`src/rtl/vote_session_ctrl.sv`:
```
// Sessioned three-voter ballot controller (A holds veto): collects one vote per voter, then registers and holds the decision.
// Optional build macro VOTE_TIMEOUT_EN closes a COLLECT session after TIMEOUT cycles, counting missing ballots as 0.
module vote_session_ctrl #(
    parameter int HOLD_CYCLES = 4,
    parameter int TIMEOUT     = 16
) (
    input  logic       clk,
    input  logic       rst,
    input  logic       start,
    input  logic       abort,
    input  logic [2:0] vote_valid,
    input  logic [2:0] vote_val,
    output logic       busy,
    output logic [2:0] voted,
    output logic       done,
    output logic       pass,
    output logic       none,
    output logic       timed_out,
    output logic [7:0] round_cnt
);
    localparam int HW = (HOLD_CYCLES > 1) ? $clog2(HOLD_CYCLES) : 1;

    if (HOLD_CYCLES < 1 || TIMEOUT < 1) begin : g_param_check
        $error("vote_session_ctrl: HOLD_CYCLES and TIMEOUT must be >= 1");
    end

    typedef enum logic [1:0] {IDLE, COLLECT, HOLD} state_t;

    state_t          state, state_n;
    logic [2:0]      ballot, ballot_n, voted_n, acc, eff;
    logic [HW-1:0]   hcnt, hcnt_n;
    logic            busy_n, done_n, pass_n, none_n, to_n;
    logic [7:0]      round_n;
    logic            complete, expire;

`ifdef VOTE_TIMEOUT_EN
    localparam int TW = (TIMEOUT > 1) ? $clog2(TIMEOUT) : 1;
    logic [TW-1:0] tcnt;

    // Counter is held at zero outside COLLECT, so it is already clear on entry.
    always_ff @(posedge clk) begin
        if (rst || state != COLLECT) tcnt <= '0;
        else                         tcnt <= tcnt + TW'(1);
    end

    assign expire = (state == COLLECT) && (tcnt == TW'(TIMEOUT - 1));
`else
    assign expire = 1'b0;
`endif

    always_comb begin
        state_n  = state;
        voted_n  = voted;
        ballot_n = ballot;
        hcnt_n   = hcnt;
        done_n   = 1'b0;
        pass_n   = pass;
        none_n   = none;
        to_n     = timed_out;
        round_n  = round_cnt;
        acc      = 3'b000;
        if (state == COLLECT) acc = vote_valid & ~voted;
        eff      = voted | acc;
        complete = (eff == 3'b111);

        case (state)
            IDLE: begin
                if (start) begin
                    state_n  = COLLECT;
                    voted_n  = 3'b000;
                    ballot_n = 3'b000;
                end
            end
            COLLECT: begin
                if (abort) begin
                    state_n = IDLE;
                end else begin
                    voted_n  = eff;
                    ballot_n = ballot | (acc & vote_val);
                    // Same-edge strobes are folded into the decision; completion beats timeout.
                    if (complete || expire) begin
                        state_n = HOLD;
                        hcnt_n  = '0;
                        done_n  = 1'b1;
                        pass_n  = ballot_n[2] & (ballot_n[1] | ballot_n[0]);
                        none_n  = ~|ballot_n;
                        to_n    = ~complete;
                        round_n = round_cnt + 8'd1;
                    end
                end
            end
            HOLD: begin
                if (hcnt == HW'(HOLD_CYCLES - 1)) state_n = IDLE;
                else                              hcnt_n  = hcnt + HW'(1);
            end
            default: state_n = IDLE;
        endcase

        busy_n = (state_n != IDLE);
    end

    always_ff @(posedge clk) begin
        if (rst) begin
            state     <= IDLE;
            busy      <= 1'b0;
            voted     <= 3'b000;
            ballot    <= 3'b000;
            hcnt      <= '0;
            done      <= 1'b0;
            pass      <= 1'b0;
            none      <= 1'b0;
            timed_out <= 1'b0;
            round_cnt <= 8'd0;
        end else begin
            state     <= state_n;
            busy      <= busy_n;
            voted     <= voted_n;
            ballot    <= ballot_n;
            hcnt      <= hcnt_n;
            done      <= done_n;
            pass      <= pass_n;
            none      <= none_n;
            timed_out <= to_n;
            round_cnt <= round_n;
        end
    end
endmodule

```
`config.mk`:
```
export PLATFORM = asap7
export DESIGN_NAME = vote_session_ctrl
export DESIGN_NICKNAME = d
export VERILOG_FILES = /design/src/rtl/vote_session_ctrl.sv
export SDC_FILE = /design/constraint.sdc
export NUM_CORES = 1
export LEC_CHECK = 0
export CORE_UTILIZATION = 35
export CORNER = WC
export CTS_CLUSTER_SIZE = 12
export DETAILED_ROUTE_END_ITERATION = 10
export DONT_BUFFER_PORTS = 1
export GPL_TIMING_DRIVEN = 0
export PLACE_DENSITY = 0.56
export SYNTH_ARGS = -nofsm -noshare
export SYNTH_HDL_FRONTEND = slang
export SYNTH_SLANG_ARGS = --single-unit
```
`constraint.sdc`:
```
# times in ps, capacitances in fF
create_clock -name clk -period 400 [get_ports clk]
set_clock_uncertainty 10 [all_clocks]
set_input_delay 40 -clock clk [delete_from_list [all_inputs] [get_ports clk]]
set_output_delay 40 -clock clk [all_outputs]
set_load 1 [all_outputs]
```
==> results of run 1 <==
## state kept, by name, indices dropped and copies added, names as in the netlist, 2 cells and up
name / cells
hcnt: 2
round_cnt: 8
state: 2
voted: 3
ballot: 3
## repair_timing
action | CTS | global route
setup buffers | 3 | 2
hold buffers | 9 | 1
cloned | 1 | 0
setup endpoints to repair | 11 | 8
endpoints found under the hold margin | 7 | 1
gates resized for setup | 7 | 1
pin swaps | 8 | 2
## final timing paths
| kind | startpoint | endpoint | slack (ps) |
|---|---|---|---|
| hold reg to reg | timed_out | timed_out | 84 |
| setup reg to reg | state[1] | round_cnt[7] | -14 |
| setup / recovery | state[1] | round_cnt[7] | -14 |
| hold / removal | vote_valid[0] | voted[0] | 10 |
## cells in the mapped netlist (all sizes together) (4+ instances only)
| cell type | number | area [µm²] |
|---|---|---|
| OAI22 | 4 | 0.583 |
| BUF | 15 | 1.91 |
| NOR2 | 5 | 0.437 |
| INV | 27 | 1.30 |
| OA21 | 6 | 0.612 |
| AO31 | 4 | 0.933 |
| OAI21 | 4 | 0.467 |
| OR4 | 5 | 0.525 |
| AND2 | 12 | 1.05 |
| AND3 | 8 | 0.729 |
| OR3 | 8 | 0.700 |
| DFFHQN | 23 | 6.71 |
## per-layer routing
metal,routed length [µm],vias to the layer above
M4,14,21
M3,168,44
M5,25,0
M1,-,498
M2,136,670
M6,0,0
M7,0,-
## worst max-delay path, cell delays in order (launching register included)
cell	delay [ps]
DFFHQNx1	92
BUFx12	40
INVx8	12
BUFx6f	25
OA31x2	38
OR4x1	57
BUFx6f	37
BUFx12f	29
OAI21x1	16
AND3x1	38
## final cells by class
class	instances	area share, %
Clock buffer	4	3.03
Tap cell	52	7.00
Multi-Input combinational cell	77	40.8
Inverter	27	6.06
Timing Repair Buffer	16	6.80
Buffer	8	5.38
Sequential cell	23	31.0
## power breakdown
group	leakage, nW	switching (W)	internal (W)
logic	240	0.00000500	0.00000476
registers	58.4	0.000000368	0.0000539
clock network	12.7	0.0000177	0.0000257
## logic make-up (layout without fill, tap and decap cells)
group | Yosys count | count (layout)
flip-flops | 23 | 23
AND/OR/NAND/NOR | 45 | 45
buffers and inverters | 42 | 55
AO/OA/AOI/OAI | 31 | 31
XOR/XNOR | 1 | 1
## through the flow
stage | TNS [ps] | setup WS [ps] | total power, W | cells
after floorplan | -133 | -16.7 | 0.0000644 | 142
after global placement | -320 | -44.2 | 0.0000652 | 194
after detailed placement | -322 | -44.8 | 0.0000653 | 194
after CTS | -96.8 | -23.8 | 0.000108 | 206
after global routing | -89.9 | -21.3 | 0.000110 | 207
final | -50.3 | -14.3 | 0.000108 | 207
==> metrics, run 1 <==
status=complete, but fails checks; failing checks=setup timing; slew margin rel.=between 70% and 80%; RSZ-0062 raised after global routing=yes; Critical Path AT=roughly 460 ps; VDD IR-drop max=roughly 1.4 mV; synthesized area=around 19 µm²; Netlist cell types=30; Pins Over Slew Limit=0; xor and xnor area share after synthesis=less than 1%; ANT cells=0; Tcrit/Tclk final=104%; routed len/inst=1.67 µm; Yosys warnings=1; CP Capture Type=flop; GR Util M2=between 10% and 20%; Initial Utilization=between 30% and 40%; hold slack=approximately 9.6 ps; I/O Buffers=0; CTS tree=done; Area growth syn-to-layout=16.3%; Num CTS Buffers=3; CP Data Required Time=446 ps; Reg clk slew, reported paths=64 ps; Fill cells=250; largest family of logic cells by synthesized area=compound AO/OA/AOI/OAI gates; leak pwr=311 nW; cell count after synthesis=142; commonest cells after routing, fill and taps aside=INVx1 (25), DFFHQNx1 (23), BUFx2 (16); clock sink count=23; max-cap violations=0; M3 Use GR=roughly 9.7%; layout cell share with drive strength beyond 1=42.6%; clk buf depth=2; Synth async-reset ratio=0%; Die Span Y=between 9 and 10 µm; # setup viols final=5; Die ar.=around 86 µm²; GRT Overall Usage=about 5%; Skew-Pair Late Insertion Delay=between 70 and 80 ps; Hold Path Depth=4; drt drc=0; largest net degree at the start of global routing=15; global route hottest layer=M2; post-synthesis adder-cell area fraction=0%; Compound-Gate Fraction of Synth Area=between 20% and 30%; Top FF cell, synth=DFFHQNx1; Layout Nets=166; Net Count, Synth=around 150; Antenna Violating Nets Remaining=0; routing usage on M4=roughly 1.1%; total congestion overflow=0; final hold viol count=0; Routed WL=about 350 µm; sequential fraction of the synthesis area=a little over a third; fin crit period=around 410 ps; synthesized flop and latch total=23; final core occ=a little over two fifths; Via density=5.96; post-synthesis simple-gate area fraction=between 20% and 30%; Setup crit start kind=flop; multi-input logic area=roughly 9 µm²; critical-path maximum fanout=8; most common cell after layout, fill and taps aside=INVx1; DR vias=1,233; Slew @ Worst Pin=between 70 and 80 ps; Seq. cell area=between 6 and 7 µm²; clock root buffer master=BUFx2; core area=slightly above 50 µm²; die width=a little over 9 µm; final instance area=between 20 and 25 µm²; GPL Wtd Cong=between 0.5 and 0.6; dpl hpwl=250 µm; Hold/Removal Path Class=in -> reg; crit path kind=reg -> reg; FMAX=between 2 and 2.5 GHz; initial DRC count=20; # IOs=26; vias in the first global route=1,166; syn_area_per_cell=0.131 µm²; PD cells=around 5000 mW/mm²; final worst setup slack=-14.3 ps; global-route wire length before repair=between 500 and 600 µm; Register-to-Register Path Depth=9; H-tree depth=1; Pre-antenna DRT Iters=2; Area after DPL=between 20 and 25 µm²; Row Count=26
No activity file was read; power rests on OpenSTA's default activity.
==> inputs of run 2 (changes only) <==
==> constraint.sdc (replaced) <==
# times in ps, capacitances in fF
create_clock -name clk -period 380 [get_ports clk]
set_clock_uncertainty 10 [all_clocks]
set_input_delay 38 -clock clk [delete_from_list [all_inputs] [get_ports clk]]
set_output_delay 38 -clock clk [all_outputs]
set_load 1 [all_outputs]
==> metrics, run 2 (synthesis gave the netlist of run 1 again) <==
worst slack, placed=-64.8 ps; Num CTS Buffers=3; clock root buffer master=BUFx2; Setup crit start kind=flop; commonest cells after routing, fill and taps aside=INVx1 (25), DFFHQNx1 (23), BUFx2 (19); vias in the first global route=~1,200; biggest regs=round_cnt: 8 flops, ballot: 3 flops, voted: 3 flops; PD cells=slightly above 5000 mW/mm²; routed wl M3=between 150 and 200 µm; register with the most flip-flops=round_cnt; RSZ-0062 raised after global routing=yes; max layer used=M5; Critical R2R Launch=state[1]; Initial Utilization=a little under two fifths; Hold/Removal Path Class=in -> reg; Routed WL=351 µm; Skew-Pair Late Insertion Delay=approximately 74 ps; worst-path cell chain=BUFx12, INVx8, BUFx6f, OA31x2, OR4x1, BUFx6f, BUFx12f, OAI21x1, AND3x1; Comb pwr share=roughly a tenth; CP Data Required Time=~430 ps; hold endpoint=voted[0]; die width=9.30 µm; drt drc=0; Layout Nets=roughly 170; fin crit period=around 410 ps; internal power=around 0.00009 W; Hold Path Depth=4; final core occ=43.4%; Antenna Violating Nets Remaining=0; most common cell after layout, fill and taps aside=INVx1; ANT cells=0; initial DRC count=17; max reg flops=8; Row Count=26; Tcrit/Tclk final=109%; Reg power frac=between 50% and 60%; Pre-antenna DRT Iters=2; Pins Over Slew Limit=0; Register-to-Register Path Depth=9; final hold viol count=0; CTS tree=done; global-route wire length before repair=~550 µm; Switch Pwr=approximately 0.000024 W; leak pwr=319 nW; crit path kind=reg -> reg; Die Span Y=around 9.3 µm; fin cells=210; slew margin rel.=between 70% and 80%; total congestion overflow=0; Critical Path AT=~460 ps; max-cap violations=0; I/O Buffers=0; GPL Wtd Cong=between 0.5 and 0.6; CP Capture Type=flop; dpl hpwl=about 250 µm; clock sink count=23; wire length on M4=around 14 µm; Via density=between 5 and 6; H-tree depth=1; DRT M2 WL=roughly 140 µm; Reg clk slew, reported paths=63 ps; hold slack=between 8 and 9 ps; # IOs=26; # setup viols final=11; CP max stage cell=DFFHQNx1; failing checks=setup timing; DR vias=1,244; critical-path maximum fanout=8; most frequent CP cell=BUFx6f; GRT Overall Usage=about 5.0%; largest net degree at the start of global routing=15; FMAX=about 2.4 GHz; final worst setup slack=-33.6 ps; Clock Power Share=39.9%; Slew @ Worst Pin=70.9 ps; clk buf depth=2; layout cell share with drive strength beyond 1=between 40% and 50%; Worst path max stage delay=between 90 and 100 ps; VDD IR-drop max=around 1.5 mV; Placed Cells=around 190; Area growth syn-to-layout=18.4%; routed len/inst=approximately 1.7 µm; core area=50.8 µm²; switch share=21.2%; status=complete, but fails checks; Die ar.=86.4 µm²; hold path start=vote_valid[0]; reg-to-reg slack, setup=-34 ps; Critical R2R Capture=round_cnt[7]
run 2: cell count changes in the layout (fill, tap and decap cells not counted):
cell     previous run  this run
AND2x2             12        11
AND2x4              0         1
BUFx12f             1         2
BUFx2              16        19
BUFx6f              7         6
run 2: worst max-delay path by stage:
stage / cells after the start / to / start
2_1_floorplan: 9 / round_cnt[1] / state[1]
3_3_place_gp: 8 / round_cnt[1] / state[0]
3_5_place_dp: 8 / round_cnt[1] / state[0]
4_1_cts: 9 / round_cnt[7] / state[1]
5_1_grt: 9 / round_cnt[3] / state[1]
6_report: 9 / round_cnt[7] / state[1]
run 2: routing by layer:
layer,GRT usage (%),vias up
M7,0,-
M6,0,0
M5,2.94,0
M4,1.03,23
M3,9.88,52
M2,10.6,665
M1,-,504
run 2: worst max-delay path: cells and delay by family, from the launching register on:
family                 cells  cell delay [ps]
buffers and inverters      5              143
and+or+nand+nor            2               95
DFF                        1               92
AOI/OAI and AO/OA          2               54
run 2: final cells by class:
type / count / area [µm²]
fill: 244 / 28.7
multi-input combinational: 77 / 8.89
clock buffer: 4 / 0.656
buffer: 8 / 1.17
inverter: 27 / 1.31
sequential: 23 / 6.71
tap: 52 / 1.52
timing repair buffer: 19 / 1.81
run 2: repair_timing:
action                                 4_1_cts  5_1_grt
gates cloned                                 1        0
hold buffers                                 9        1
setup endpoints to repair                   14       12
resized for setup                            8        2
setup buffers                                4        4
endpoints found under the hold margin        7        1
pin swaps                                    8        6
run 2: power groups by stage:
stage,Sequential (W),Combinational [W],Clock [W]
after floorplan,0.0000595,0.00000827,0
after global placement,0.0000595,0.00000912,0
after detailed placement,0.0000595,0.00000913,0
after CTS,0.0000572,0.0000108,0.0000461
after global routing,0.0000573,0.0000117,0.0000477
final,0.0000572,0.0000111,0.0000454
run 2: per-stage QoR:
stage,power [W],cell area [µm²],TNS (ps)
floorplan,0.0000678,18.6,-341
global placement,0.0000686,20.1,-554
detailed placement,0.0000687,20.1,-558
CTS,0.000114,21.7,-290
global route,0.000117,22.1,-300
finish,0.000114,22.1,-230
==> inputs of run 3 (changes only) <==
--- a/config.mk
+++ b/config.mk
@@ -5,6 +5,7 @@
 export SDC_FILE = /design/constraint.sdc
 export NUM_CORES = 1
 export LEC_CHECK = 0
+export CORE_MARGIN = 1.5
 export CORE_UTILIZATION = 35
 export CORNER = WC
 export CTS_CLUSTER_SIZE = 12
==> metrics, run 3 (synthesis gave the netlist of run 1 again) <==
commonest cells after routing, fill and taps aside=INVx1 (25), DFFHQNx1 (23), BUFx2 (12), AND2x2 (12), OR3x1 (8); Row Count=26; Critical R2R Capture=hcnt[0]; Pins Over Slew Limit=0; vias in the first global route=~1,200; CP Capture Type=flop; Die Span Y=approximately 10 µm; leak pwr=a little over 300 nW; Area growth syn-to-layout=15.2%; fin crit period=approximately 410 ps; Critical Path AT=476 ps; Antenna Violating Nets Remaining=0; Die ar.=between 100 and 150 µm²; clock sink count=23; max reg flops=8; core area=between 50 and 60 µm²; fin cells=about 210; CP Data Required Time=449 ps; # IOs=26; failing checks=setup timing; dpl hpwl=267 µm; Routed WL=342 µm; reg-to-reg slack, setup=-27 ps; CTS tree=done; VDD IR-drop max=about 1.7 mV; hold slack=8.24 ps; wire length on M4=about 19 µm; ANT cells=0; Buffers & Inverters on Critical Path=5; worst-path cell chain=BUFx12, INVx8, OR3x1, OR4x1, BUFx6f, BUFx4f, AO32x1, BUFx3; crit path kind=reg -> reg; routed len/inst=approximately 1.7 µm; Placed Cells=between 150 and 200; GPL Wtd Cong=between 0.4 and 0.5; delay-heaviest family, CP=buffers and inverters; CP max stage cell=DFFHQNx1; Pre-antenna DRT Iters=2; total congestion overflow=0; CP startpoint=state[1]; status=complete, but fails checks; Initial Utilization=between 30% and 40%; Area after DPL=20.1 µm²; Reg clk slew, reported paths=roughly 63 ps; Register-to-Register Path Depth=8; final instance area=between 20 and 25 µm²; slew margin rel.=between 70% and 80%; CP endpoint=hcnt[0]; largest net degree at the start of global routing=15; Slew @ Worst Pin=about 70 ps; I/O Buffers=0; Fill cells=247; clock root buffer master=BUFx2; Tcrit/Tclk final=107%; biggest regs=round_cnt: 8 flops, ballot: 3 flops, voted: 3 flops; most common cell after layout, fill and taps aside=INVx1; # setup viols final=11; Num CTS Buffers=3; layout cell share with drive strength beyond 1=a little over two fifths; final worst setup slack=-26.8 ps; initial DRC count=43; DR vias=around 1,200; PD cells=approximately 5200 mW/mm²; Via density=a little under 6; Setup crit start kind=flop; GRT Overall Usage=around 4%; critical-path maximum fanout=8; global-route wire length before repair=approximately 550 µm; max-cap violations=0; Hold/Removal Path Class=in -> reg; Worst path max stage delay=92 ps; RSZ-0062 raised after global routing=yes; final hold viol count=0; Skew-Pair Late Insertion Delay=roughly 74 ps; Tot Pwr=0.000113 W; H-tree depth=1; FMAX=between 2 and 2.5 GHz; clk buf depth=2; Layout Nets=about 160; Critical R2R Launch=state[1]; Stages on worst setup path=8; die width=approximately 10 µm; routed wl M3=between 150 and 200 µm; DRT M2 WL=126 µm; register with the most flip-flops=round_cnt; drt drc=0
-- run 3: cell count changes in the layout (fill, tap and decap cells not counted) --
cell,change
AND2x2,+1
AND2x4,-1
BUFx12f,-1
BUFx2,-7
BUFx3,+3
BUFx4f,+1
BUFx6f,-1
-- run 3: worst min path at each step --
stage	from	end	slack, ps	cells past startpoint
CTS	vote_valid[1]	voted[1]	6	4
detailed placement	rst	hcnt[1]	23	1
finish	vote_valid[0]	voted[0]	8	4
floorplan	rst	hcnt[1]	21	1
global placement	rst	hcnt[1]	22	1
global route	vote_valid[1]	voted[1]	5	4
-- run 3: layout make-up --
type	count	area, µm²	share of cell area (%)
clock buffers	4	0.656	3.06
repair buffers	10	0.860	4.01
plain buffers	12	1.57	7.34
multi-input cells	77	8.84	41.2
well taps	52	1.52	7.07
flip-flops and latches	23	6.71	31.2
inverters	27	1.31	6.11
-- run 3: per-stage QoR --
step	worst slack [ps]	TNS (ps)	util, %
5_1_grt	-31.7	-260	42.3
3_5_place_dp	-66.5	-571	39.6
3_3_place_gp	-63.6	-551	39.6
4_1_cts	-43.4	-354	42.4
2_1_floorplan	-36.7	-341	-
6_report	-26.8	-214	42.3
-- run 3: worst min-delay path, delay by kind of cell --
| family | cells | cell delay (ps) |
|---|---|---|
| and+or+nand+nor | 1 | 28 |
| AOI/OAI and AO/OA | 1 | 15 |
| buffers and inverters | 2 | 41 |
-- run 3: power breakdown --
part	switching (W)	leakage (nW)	internal, W
clock network	0.0000181	12.7	0.0000270
logic	0.00000520	235	0.00000486
registers	0.000000372	58.4	0.0000567
-- run 3: timing repair --
action / in CTS / in global routing
pin swaps: 5 / 6
setup buffers: 3 / 1
endpoints found under the setup margin: 14 / 12
resized for setup: 7 / 0
cloned: 1 / 0
hold endpoints to repair: 6 / 0
hold buffers: 5 / 0
-- run 3: routing by layer --
layer	up-vias	GRT usage [%]	part of all wire, %
M1	494	-	-
M6	0	0	0
M7	-	0	0
M5	0	2.77	8.5
M4	23	0.930	5.6
M2	645	7.55	37
M3	57	8.17	49
